<file path="config.mk">
export PLATFORM = ihp-sg13g2
export DESIGN_NAME = serial_tx_piso
export DESIGN_NICKNAME = d
export VERILOG_FILES = /design/src/rtl/serial_tx_piso.sv
export SDC_FILE = /design/constraint.sdc
export NUM_CORES = 1
export LEC_CHECK = 0
export ABC_AREA = 1
export BUFFER_PORTS_ARGS = -buffer_cell sg13g2_buf_2
export CAP_MARGIN = 20
export CORE_MARGIN = 20
export CORE_UTILIZATION = 30
export CTS_CLUSTER_DIAMETER = 200
export DETAILED_ROUTE_END_ITERATION = 12
export PLACE_DENSITY = 0.48
export SYNTH_ARGS = -nofsm -noshare
export SYNTH_HDL_FRONTEND = slang
export SYNTH_SLANG_ARGS = --single-unit
</file>
<file path="constraint.sdc">
create_clock -name Clk -period 2.1 [get_ports Clk]
set_input_delay 0.105 -clock Clk [delete_from_list [all_inputs] [get_ports Clk]]
set_output_delay 0.105 -clock Clk [all_outputs]
set_load 0.02 [all_outputs]
</file>
<file path="src/rtl/serial_tx_piso.sv">
// Parallel-in/serial-out frame transmitter.
// Frame: start bit (0), data LSB-first, stop bit (1).
module serial_tx_piso #(
  parameter int DATA_WIDTH   = 8,
  parameter int CLKS_PER_BIT = 4
) (
  input  logic                  Clk,
  input  logic                  Reset,
  input  logic [DATA_WIDTH-1:0] Data,
  input  logic                  Valid,
  output logic                  Ready,
  output logic                  TxOut,
  output logic                  Busy,
  output logic                  Done
);

  localparam int CW = (CLKS_PER_BIT > 1) ? $clog2(CLKS_PER_BIT) : 1;
  localparam int IW = (DATA_WIDTH > 1) ? $clog2(DATA_WIDTH) : 1;

  localparam logic [CW-1:0] CNT_LAST = CW'(CLKS_PER_BIT - 1);
  localparam logic [CW-1:0] CNT_PEN  =
    CW'((CLKS_PER_BIT > 1) ? CLKS_PER_BIT - 2 : 0);
  localparam logic [IW-1:0] IDX_LAST = IW'(DATA_WIDTH - 1);
  localparam logic          ONE_CLK  = (CLKS_PER_BIT == 1);

  typedef enum logic [1:0] {
    IDLE,
    START,
    DATA,
    STOP
  } state_t;

  state_t                state;
  logic [DATA_WIDTH-1:0] shreg;
  logic [DATA_WIDTH-1:0] shnext;
  logic [CW-1:0]         cnt;
  logic [IW-1:0]         idx;
  logic                  cnt_end;

  always_comb begin
    shnext  = shreg >> 1;
    cnt_end = (cnt == CNT_LAST);
  end

  assign Busy = ~Ready;

  always_ff @(posedge Clk or posedge Reset) begin
    if (Reset) begin
      state <= IDLE;
      shreg <= '0;
      cnt   <= '0;
      idx   <= '0;
      TxOut <= 1'b1;
      Ready <= 1'b1;
      Done  <= 1'b0;
    end else begin
      unique case (state)
        IDLE: begin
          if (Valid) begin
            state <= START;
            shreg <= Data;
            cnt   <= '0;
            TxOut <= 1'b0;
            Ready <= 1'b0;
          end
        end
        START: begin
          if (cnt_end) begin
            state <= DATA;
            cnt   <= '0;
            idx   <= '0;
            TxOut <= shreg[0];
          end else begin
            cnt <= cnt + 1'b1;
          end
        end
        DATA: begin
          if (cnt_end) begin
            cnt   <= '0;
            shreg <= shnext;
            if (idx == IDX_LAST) begin
              state <= STOP;
              TxOut <= 1'b1;
              // a one-cycle stop bit is its own last cycle
              Done  <= ONE_CLK;
            end else begin
              idx   <= idx + 1'b1;
              TxOut <= shnext[0];
            end
          end else begin
            cnt <= cnt + 1'b1;
          end
        end
        STOP: begin
          if (cnt_end) begin
            state <= IDLE;
            cnt   <= '0;
            Done  <= 1'b0;
            Ready <= 1'b1;
          end else begin
            cnt  <= cnt + 1'b1;
            Done <= (cnt == CNT_PEN);
          end
        end
        default: state <= IDLE;
      endcase
    end
  end

endmodule

</file>
# After elaboration in Yosys (flattened, before gate mapping)
# Index checks and enable logic that the tools add are counted.
[totals]
wordCells = 62
mem_bits_ro = 0
latchBits = 0
in_bits = 11
memories = 0
ramBits = 0
register_bits = 18
[op_classes]
bitwise = 1
muxes = 27
n_eq_ne = 12
n_lt_le_gt_ge = 0
n_div = 0
addsub = 2
shift = 0
reduce_logical = 13
multipliers = 0
[op_table]
columns = ["cell", "n"]
rows = [
  ["8-bit two-way mux", 2],
  ["8-bit one-hot mux with 2 select lines", 1],
  ["2-bit two-way mux", 7],
  ["2-bit inequality test, second input constant", 6],
  ["3-bit two-way mux", 3],
  ["3-bit AND reduction", 3],
  ["2-bit == test, second input constant", 4],
  ["1-bit two-way mux", 8],
  ["2-bit one-hot mux with 4 select lines", 1],
  ["4-bit AND reduction", 2],
  ["2-bit nonzero test", 4],
  ["3-bit one-hot mux with 2 select lines", 1],
  ["5-bit AND reduction", 1],
  ["1-bit one-hot mux with 2 select lines", 2],
  ["2-bit one-hot mux with 2 select lines", 1],
  ["3-bit by 1-bit adder with 3-bit output, second input constant", 1],
  ["3-bit == test, second input constant", 1],
  ["1-bit one-hot mux with 3 select lines", 1],
  ["3-bit nonzero test", 1],
  ["3-bit OR reduction", 1],
  ["2-bit by 1-bit adder with 2-bit output, second input constant", 1],
  ["2-bit by 1-bit == test with 1-bit output, second input constant", 1],
  ["2-bit zero test", 1],
  ["1-bit inverter", 1],
]

# Longest topological paths before layout
# Gate-level depths: netlist of the first run.
[logic_depth]
word_depth = 4
mapped_depth = 7
depth_no_buf = 7

# Least setup slack after synthesis of the first run
# OpenSTA, ideal clock, no wires.
[synth_timing]
path_type = "register -> register"
startpoint = "register state[0]"
endpoint = "register shreg[2]"
path_stages_with_launch = 7
path_buffers = 1
setup_time_ns = 0.127
arrival_time_ns = 0.802
required_ns = 1.973
slack_ns = 1.172
cell_sequence = "dfrbpq_1 inv_4 nand2_2 o21ai_1 buf_8 nand2_2 o21ai_1"
[synth_via]
elab_chain_len = 3
elab_cells_between_ends = 7
classes_between = "eq/ne: 3; mux: 1; reduce/logical: 3"
[synth_rtl]
columns = ["element", "line", "text"]
rows = [
  ["from (decl)", "33", "state_t state;"],
  ["from (signal assigned)", "49", "state <= IDLE;"],
  ["from (signal assigned)", "60", "state <= START;"],
  ["from (signal assigned)", "69", "state <= DATA;"],
  ["2-bit == test / 2-bit zero test (equally long branches)", "57", "unique case (state)"],
  ["2-bit inequality test (no source line) / 2-bit nonzero test (equally long branches)", "-", ""],
  ["3-bit AND reduction (no source line)", "-", ""],
  ["to (signal assigned)", "61", "shreg <= Data;"],
  ["to (signal assigned)", "80", "shreg <= shnext;"],
  ["to (decl)", "34", "logic [DATA_WIDTH-1:0] shreg;"],
]
# Parallel ways exist; a longest one is shown, timed or not.
# A chain may end at the register's enable or synchronous reset.

# Worst setup path in the final report of the first run
[layout_timing]
startpoint = "register state[0]"
endpoint = "register shreg[1]"
# The elaborated chain is that of the path after synthesis.

==> out/results.tsv, run 1 <==
metric	value	unit
nets@finish	156	
Post-Synthesis Cells	122	
total track usage	0.0310	
Hold WS	97.1	ps
placed cell count	138	
CTS tree	done	
Final Hold Violating Endpoints	0	
Skew-Pair Late Insertion Delay	180	ps
vias	790	
fin crit period	1220	ps
vias per inst	5.45	
fraction of layout cells with a size suffix above 1	0.179	
most numerous cell in the Yosys netlist	nand2_1	
Port Buffers	14	
Relative slew margins	0.862	
Well Taps	0	
Syn Area/Cell	14.0	um2
htree depth	2	
first-pass GRT wire length	4.49	mm
post-synthesis instance area	0.00171	mm2
Required @ worst endpoint	2160	ps
clock tree buffer depth	2	
DR iter-0 viols	35	
status	complete, no violations	
top post-synthesis cells by area	dfrbpq_1, nand2_1, o21ai_1	
ANT cells	0	
post-DP HPWL	2.15	mm
Setup TNS	0	ps
flops & latches, synth	18	
antenna viol nets, final	0	
Final Non-Filler Cells	145	
critical path class	reg -> reg	
Initial Utilization	0.316	
period utilization	0.581	
unrepaired setup endpoints after global routing	false	
total CTS buffers	5	
CTS Hold Buffers Added	0	
pin count of the biggest net entering global routing	9	
synthesis-to-layout area growth	12.2	%
Arrival @ worst endpoint	1280	ps
Setup-failing EPs final	0	
row count	19	
post_cts resized	0	
Ys Warns	1	
CP max FO	8	
chip width	116	um
Die Y	116	um
Die ar.	0.0134	mm2
DRT Wirelength	2.76	mm
synth cell count leaders	nand2_1, inv_1, dfrbpq_1, o21ai_1, nand3_1	
Metal4 WL	68	um
1st-pass router iterations	4	
static leakage	0.223	uW
clock slew at reported path FFs	40	ps
fin. max-slew vios	0	
Root Buffer	buf_4	
GP Congestion	0.499	
CTS sink cnt	18	
critical path capture point type	register	
DRC	0	
grt ovf	0	
crit-path max cell delay	320	ps
MaxCap Viol Count	0	
max-fanout violation count	0	
Startpoint Class	register	
post-route Metal2 wirelength	1.43	mm
FMAX	819	MHz
initial antenna violation count	0	
Worst VDD drop	0.0126	V
Yosys top cell by area	dfrbpq_1	
critical-path cell list	inv_4 > nand2_2 > o21ai_1 > buf_1 > nor2_1 > a21oi_1	
worst slew pin tran	346	ps
power per cell area	710	mW/mm2
post-DR wirelength/cell	19.0	um
Seq/Total Area, Yosys	0.515	
Synthesized Nets	133	
critical path's slowest cell	o21ai_1	
Setup Skew	1.53	ps
Yosys top cell area share	0.515	
num ports	15	
worst min path class	in -> reg	
Main synth FF type	dfrbpq_1	
wire length on Metal3	1.27	mm
vias in the first global route	780	
Core Region	0.00541	mm2
synth unique cells	16	
setup bufs post-CTS	0	
==> metal layers <==
metal / part of all wire / GRT usage
Metal5: 0 / 0
Metal4: 0.025 / 0
Metal3: 0.46 / 0.0525
Metal2: 0.52 / 0.0739
==> where the power goes <==
part,switching [uW],internal (uW)
Sequential,70.5,692
Clock,81.5,90.3
Combinational,269,160
==> worst paths after layout <==
path                            slack, ps  endpoint  depth (start not counted)     start
worst min-delay path                  100  shreg[7]                          3   Data[7]
max in group asynchronous            1610    idx[0]                          3     Reset
min in group asynchronous             170  shreg[7]                          2     Reset
worst min register to register        290      Done                          2      Done
worst max-delay path                  880  shreg[1]                          6  state[0]
worst max register to register        880  shreg[1]                          6  state[0]
==> per-stage QoR <==
stage / total power [uW] / worst slack, ps / utilization / instance area, um2
detailed placement: 1200 / 891 / 0.340 / 1840
CTS: 1380 / 874 / 0.355 / 1920
floorplan: 1100 / 1170 / - / 1710
global route: 1460 / 757 / 0.355 / 1920
global placement: 1200 / 958 / 0.340 / 1840
finish: 1360 / 879 / 0.355 / 1920
==> cells in the final DEF (no fill, tap or decap) <==
master    instances
a21oi_1           5
a22oi_1           1
buf_1             4
buf_2            14
buf_4             5
dfrbpq_1         18
inv_1            21
inv_4             1
nand2_1          31
nand2_2           4
nand2b_1          2
nand3_1          10
nand4_1           1
nor2_1            9
nor2_2            2
nor3_1            3
o21ai_1          14
==> cell type report <==
| class | count | area [um2] |
|---|---|---|
| Timing Repair Buffer | 18 | 156 |
| Multi-Input combinational cell | 82 | 686 |
| Sequential cell | 18 | 882 |
| Clock buffer | 5 | 72.6 |
| Clock inverter | 2 | 10.9 |
| Fill cell | 365 | 3490 |
| Inverter | 20 | 114 |
==> kinds of logic (layout without fill, tap and decap cells) <==
kind of cell,after synthesis,after routing,synth area share
AO/OA/AOI/OAI,20,20,0.107
buffers and inverters,22,45,0.0847
flip-flops,18,18,0.515
AND/OR/NAND/NOR,62,62,0.293
==> state kept, by name, summed over array words and instances, names as in the netlist <==
signal and flops:
shreg 8, TxOut 1, idx 3, Done 1
cnt 2, state 2, Ready 1
==> critical path, delay by kind of cell (launching register included) <==
kind | cells | cell delay [ps]
AO/OA/AOI/OAI | 2 | 390
buffers and inverters | 2 | 300
flip-flops | 1 | 260
AND/OR/NAND/NOR | 2 | 150
Power figures use the tool's default switching activity.
==> run 2, diff against run 1 <==
--- a/config.mk
+++ b/config.mk
@@ -12,7 +12,7 @@
 export CORE_UTILIZATION = 30
 export CTS_CLUSTER_DIAMETER = 200
 export DETAILED_ROUTE_END_ITERATION = 12
-export PLACE_DENSITY = 0.48
+export PLACE_DENSITY = 0.49
 export SYNTH_ARGS = -nofsm -noshare
 export SYNTH_HDL_FRONTEND = slang
 export SYNTH_SLANG_ARGS = --single-unit
==> constraint.sdc (replaced) <==
create_clock -name Clk -period 1.1 [get_ports Clk]
set_input_delay 0.055 -clock Clk [delete_from_list [all_inputs] [get_ports Clk]]
set_output_delay 0.055 -clock Clk [all_outputs]
set_load 0.02 [all_outputs]
==> out/results.tsv, run 2 (synthesized netlist as in run 1, its figures left out) <==
metric	value	unit
reg2reg setup slack	90	ps
Relative slew margins	0.903	
internal power	1830	uW
power per cell area	1350	mW/mm2
post-route Metal2 wirelength	1.46	mm
chip width	116	um
Die ar.	0.0134	mm2
nets@finish	158	
Setup-failing EPs final	0	
MaxCap Viol Count	0	
Filler cells	373	
fin. max-slew vios	0	
Hold WS	54.9	ps
setup bufs post-CTS	0	
DRC	0	
Clk pwr share	0.126	
worst min path class	in -> reg	
vias	795	
unrepaired setup endpoints after global routing	false	
Well Taps	0	
area taken by multi-input logic gates	686	um2
static leakage	0.221	uW
CP max FO	8	
Biggest register	shreg	
vias per inst	5.41	
fraction of layout cells with a size suffix above 1	0.197	
clock tree buffer depth	2	
fin crit period	1010	ps
total track usage	0.0295	
htree depth	2	
post-DP HPWL	2.13	mm
highest metal used	Metal4	
wire length on Metal3	1.24	mm
critical path capture point type	register	
commonest cells after routing, fill and taps aside	nand2_1, inv_1, dfrbpq_1	
clock slew at reported path FFs	40	ps
initial antenna violation count	0	
DR iter-0 viols	29	
worst slew pin tran	242	ps
post-DR wirelength/cell	18.5	um
GP Congestion	0.484	
Setup TNS	0	ps
Skew-Pair Late Insertion Delay	190	ps
pin count of the biggest net entering global routing	9	
grt ovf	0	
Arrival @ worst endpoint	1070	ps
Reg power frac	0.556	
Port Buffers	14	
Sw Share	0.307	
CTS tree	done	
Die Y	116	um
Initial Utilization	0.316	
commonest non-fill, non-tap cell in the layout	nand2_1	
max FFs per register	8	
first-pass GRT wire length	4.42	mm
max-fanout violation count	0	
Startpoint Class	register	
FMAX	993	MHz
Setup Skew	6.87	ps
Final Hold Violating Endpoints	0	
synthesis-to-layout area growth	13.7	%
Required @ worst endpoint	1160	ps
ANT cells	0	
row count	19	
status	complete, no violations	
DRT Wirelength	2.72	mm
Reg area	885	um2
CTS sink cnt	18	
vias in the first global route	827	
Root Buffer	buf_4	
num ports	15	
1st-pass router iterations	4	
Metal4 WL	18	um
critical path class	reg -> reg	
biggest regs	shreg (8), idx (3)	
P_sw	808	uW
antenna viol nets, final	0	
period utilization	0.915	
total CTS buffers	5	
combinational share of power	0.318	
Worst VDD drop	0.0160	V
Core Region	0.00541	mm2
-- run 2: layout make-up --
class,count,area share
Inverter,20,0.0587
Multi-Input combinational cell,82,0.352
Sequential cell,18,0.455
Timing Repair Buffer,20,0.0913
Clock buffer,5,0.0373
Clock inverter,2,0.00559
-- run 2: critical path, cell delays in order (launching register included) --
cell      delay, ps
dfrbpq_2        240
inv_4            40
nand2_2          80
o21ai_1         230
buf_4           190
nor2_1           40
a21oi_1          60
-- run 2: final timing paths --
path | from | endpoint | cells past startpoint
max | state[0] | shreg[1] | 6
min | Data[7] | shreg[7] | 3
max reg2reg | state[0] | shreg[1] | 6
min reg2reg | Done | Done | 2
max in group asynchronous | Reset | shreg[5] | 3
min in group asynchronous | Reset | shreg[6] | 2
-- run 2: what timing repair did --
action                     CTS  global route
setup endpoints to repair    0             7
hold buffers                 0             0
resized for setup            0             3
-- run 2: per-layer routing --
metal / track usage / vias to the layer above
Metal5: 0 / -
Metal4: 0 / 0
Metal3: 0.0512 / 6
Metal2: 0.0690 / 340
Metal1: - / 449
-- run 2: power by group through the flow --
stage | registers, uW | clock network, uW | logic, uW
3_5_place_dp | 1470 | 0 | 838
2_1_floorplan | 1460 | 0 | 642
3_3_place_gp | 1460 | 0 | 833
5_1_grt | 1490 | 365 | 962
4_1_cts | 1460 | 340 | 846
6_report | 1460 | 332 | 838
-- run 2: stage by stage --
stage	instance area [um2]	worst slack [ps]	total power, uW	utilization	instances
finish	1950	93.3	2630	0.360	147
global route	1950	3.16	2810	0.360	147
CTS	1940	33.2	2650	0.358	147
detailed placement	1850	42.3	2310	0.343	140
global placement	1850	104	2290	0.343	140
floorplan	1710	172	2100	-	122
==> run 3, diff against run 2 <==
--- a/config.mk
+++ b/config.mk
@@ -10,9 +10,10 @@
 export CAP_MARGIN = 20
 export CORE_MARGIN = 20
 export CORE_UTILIZATION = 30
+export CTS_BUF_LIST = sg13g2_buf_8
 export CTS_CLUSTER_DIAMETER = 200
 export DETAILED_ROUTE_END_ITERATION = 12
-export PLACE_DENSITY = 0.49
+export PLACE_DENSITY = 0.48
 export SYNTH_ARGS = -nofsm -noshare
 export SYNTH_HDL_FRONTEND = slang
 export SYNTH_SLANG_ARGS = --single-unit
==> constraint.sdc (replaced) <==
create_clock -name Clk -period 1.04 [get_ports Clk]
set_input_delay 0.052 -clock Clk [delete_from_list [all_inputs] [get_ports Clk]]
set_output_delay 0.052 -clock Clk [all_outputs]
set_load 0.02 [all_outputs]
==> out/results.tsv, run 3 (synthesized netlist as in run 1, its figures left out) <==
metric	value	unit
nets@finish	162	
fin area	0.00202	mm2
status	complete, no violations	
grt ovf	0	
max-fanout violation count	0	
CTS sink cnt	18	
Well Taps	0	
post-route Metal2 wirelength	1.64	mm
critical path capture point type	register	
ANT cells	0	
post-DR wirelength/cell	19.5	um
first-pass GRT wire length	4.90	mm
clock tree buffer depth	2	
Setup TNS	0	ps
Worst VDD drop	0.00820	V
synthesis-to-layout area growth	17.9	%
Core Region	0.00541	mm2
DRC	0	
unrepaired setup endpoints after global routing	false	
total CTS buffers	5	
Initial Utilization	0.316	
biggest regs	shreg (8), idx (3)	
worst setup path startpoint	state[1]	
Die ar.	0.0134	mm2
Port Buffers	14	
period utilization	0.869	
commonest cells after routing, fill and taps aside	nand2_1, inv_1, buf_2	
worst min path class	in -> reg	
wire length on Metal3	1.28	mm
row count	19	
max FFs per register	8	
Worst Reg-to-Reg Cells	6	
commonest non-fill, non-tap cell in the layout	nand2_1	
FF-to-FF Start	state[1]	
Arrival @ worst endpoint	930	ps
initial antenna violation count	0	
power per cell area	1500	mW/mm2
reg2reg setup slack	140	ps
total track usage	0.0335	
Root Buffer	buf_8	
Biggest register	shreg	
post-DP HPWL	2.27	mm
htree depth	2	
Final Hold Violating Endpoints	0	
pin count of the biggest net entering global routing	9	
Startpoint Class	register	
Metal4 WL	21	um
Skew-Pair Late Insertion Delay	140	ps
critical path class	reg -> reg	
Worst R2R End	idx[0]	
Die Y	116	um
CP max FO	6	
static leakage	0.220	uW
vias in the first global route	876	
vias per inst	5.30	
GP Congestion	0.498	
antenna viol nets, final	0	
DRT Wirelength	2.94	mm
worst slew pin tran	235	ps
1st-pass router iterations	4	
DR iter-0 viols	46	
Setup-failing EPs final	0	
Worst Setup EP	idx[0]	
num ports	15	
vias	801	
fraction of layout cells with a size suffix above 1	0.205	
Relative slew margins	0.906	
CTS tree	done	
chip width	116	um
fin crit period	904	ps
Required @ worst endpoint	1060	ps
fin. max-slew vios	0	
MaxCap Viol Count	0	
FMAX	1110	MHz
Setup Skew	0.716	ps
Hold Crit Depth	3	
clock slew at reported path FFs	30	ps
dpl cell area	0.00186	mm2
[run 3: worst max-delay path, cell delays in order (launching register included)]
cell and delay [ps]:
dfrbpq_2 220, inv_1 80, nor2_2 100, nand3_1 180
buf_1 120, nand3_1 40, nand2b_1 50
[run 3: cell type report]
| cell class | count | area [um2] |
|---|---|---|
| clock buffers | 5 | 118 |
| repair buffers | 24 | 205 |
| clock inverters | 2 | 10.9 |
| inverters | 20 | 114 |
| fillers | 362 | 3390 |
| multi-input cells | 82 | 686 |
| flip-flops and latches | 18 | 885 |
[run 3: worst min path at each step]
| stage | from | to | slack [ps] |
|---|---|---|---|
| 2_1_floorplan | Data[7] | shreg[7] | 150 |
| 3_3_place_gp | Data[7] | shreg[7] | 230 |
| 3_5_place_dp | Data[7] | shreg[7] | 230 |
| 4_1_cts | Data[7] | shreg[7] | 80 |
| 5_1_grt | Data[7] | shreg[7] | 110 |
| 6_report | Data[7] | shreg[7] | 90 |
[run 3: through the flow]
stage,utilization,hold slack [ps],std cells,total power (uW),worst slack [ps]
final,0.373,89.2,151,3020,136
after global routing,0.373,113,151,3240,40.7
after CTS,0.368,80.9,148,3020,45.3
after detailed placement,0.344,232,141,2450,46.5
after global placement,0.344,229,141,2420,99.8
after floorplan,-,151,122,2220,112
[run 3: report_power, final]
part           switching [uW]  internal (uW)
clock network             190            359
registers                 146           1410
logic                     558            362
total                     894           2130
[run 3: layer usage]
metal   up-vias  share of wire  track usage
Metal5        -              0            0
Metal4        0         0.0072            0
Metal3        4           0.43       0.0572
Metal2      338           0.56       0.0792
Metal1      459              -            -
[run 3: timing repair]
action | CTS | global route
gates resized for setup | 0 | 4
setup buffers | 0 | 3
hold buffers | 0 | 0
hold endpoints to repair | 0 | 0
setup endpoints to repair | 0 | 7
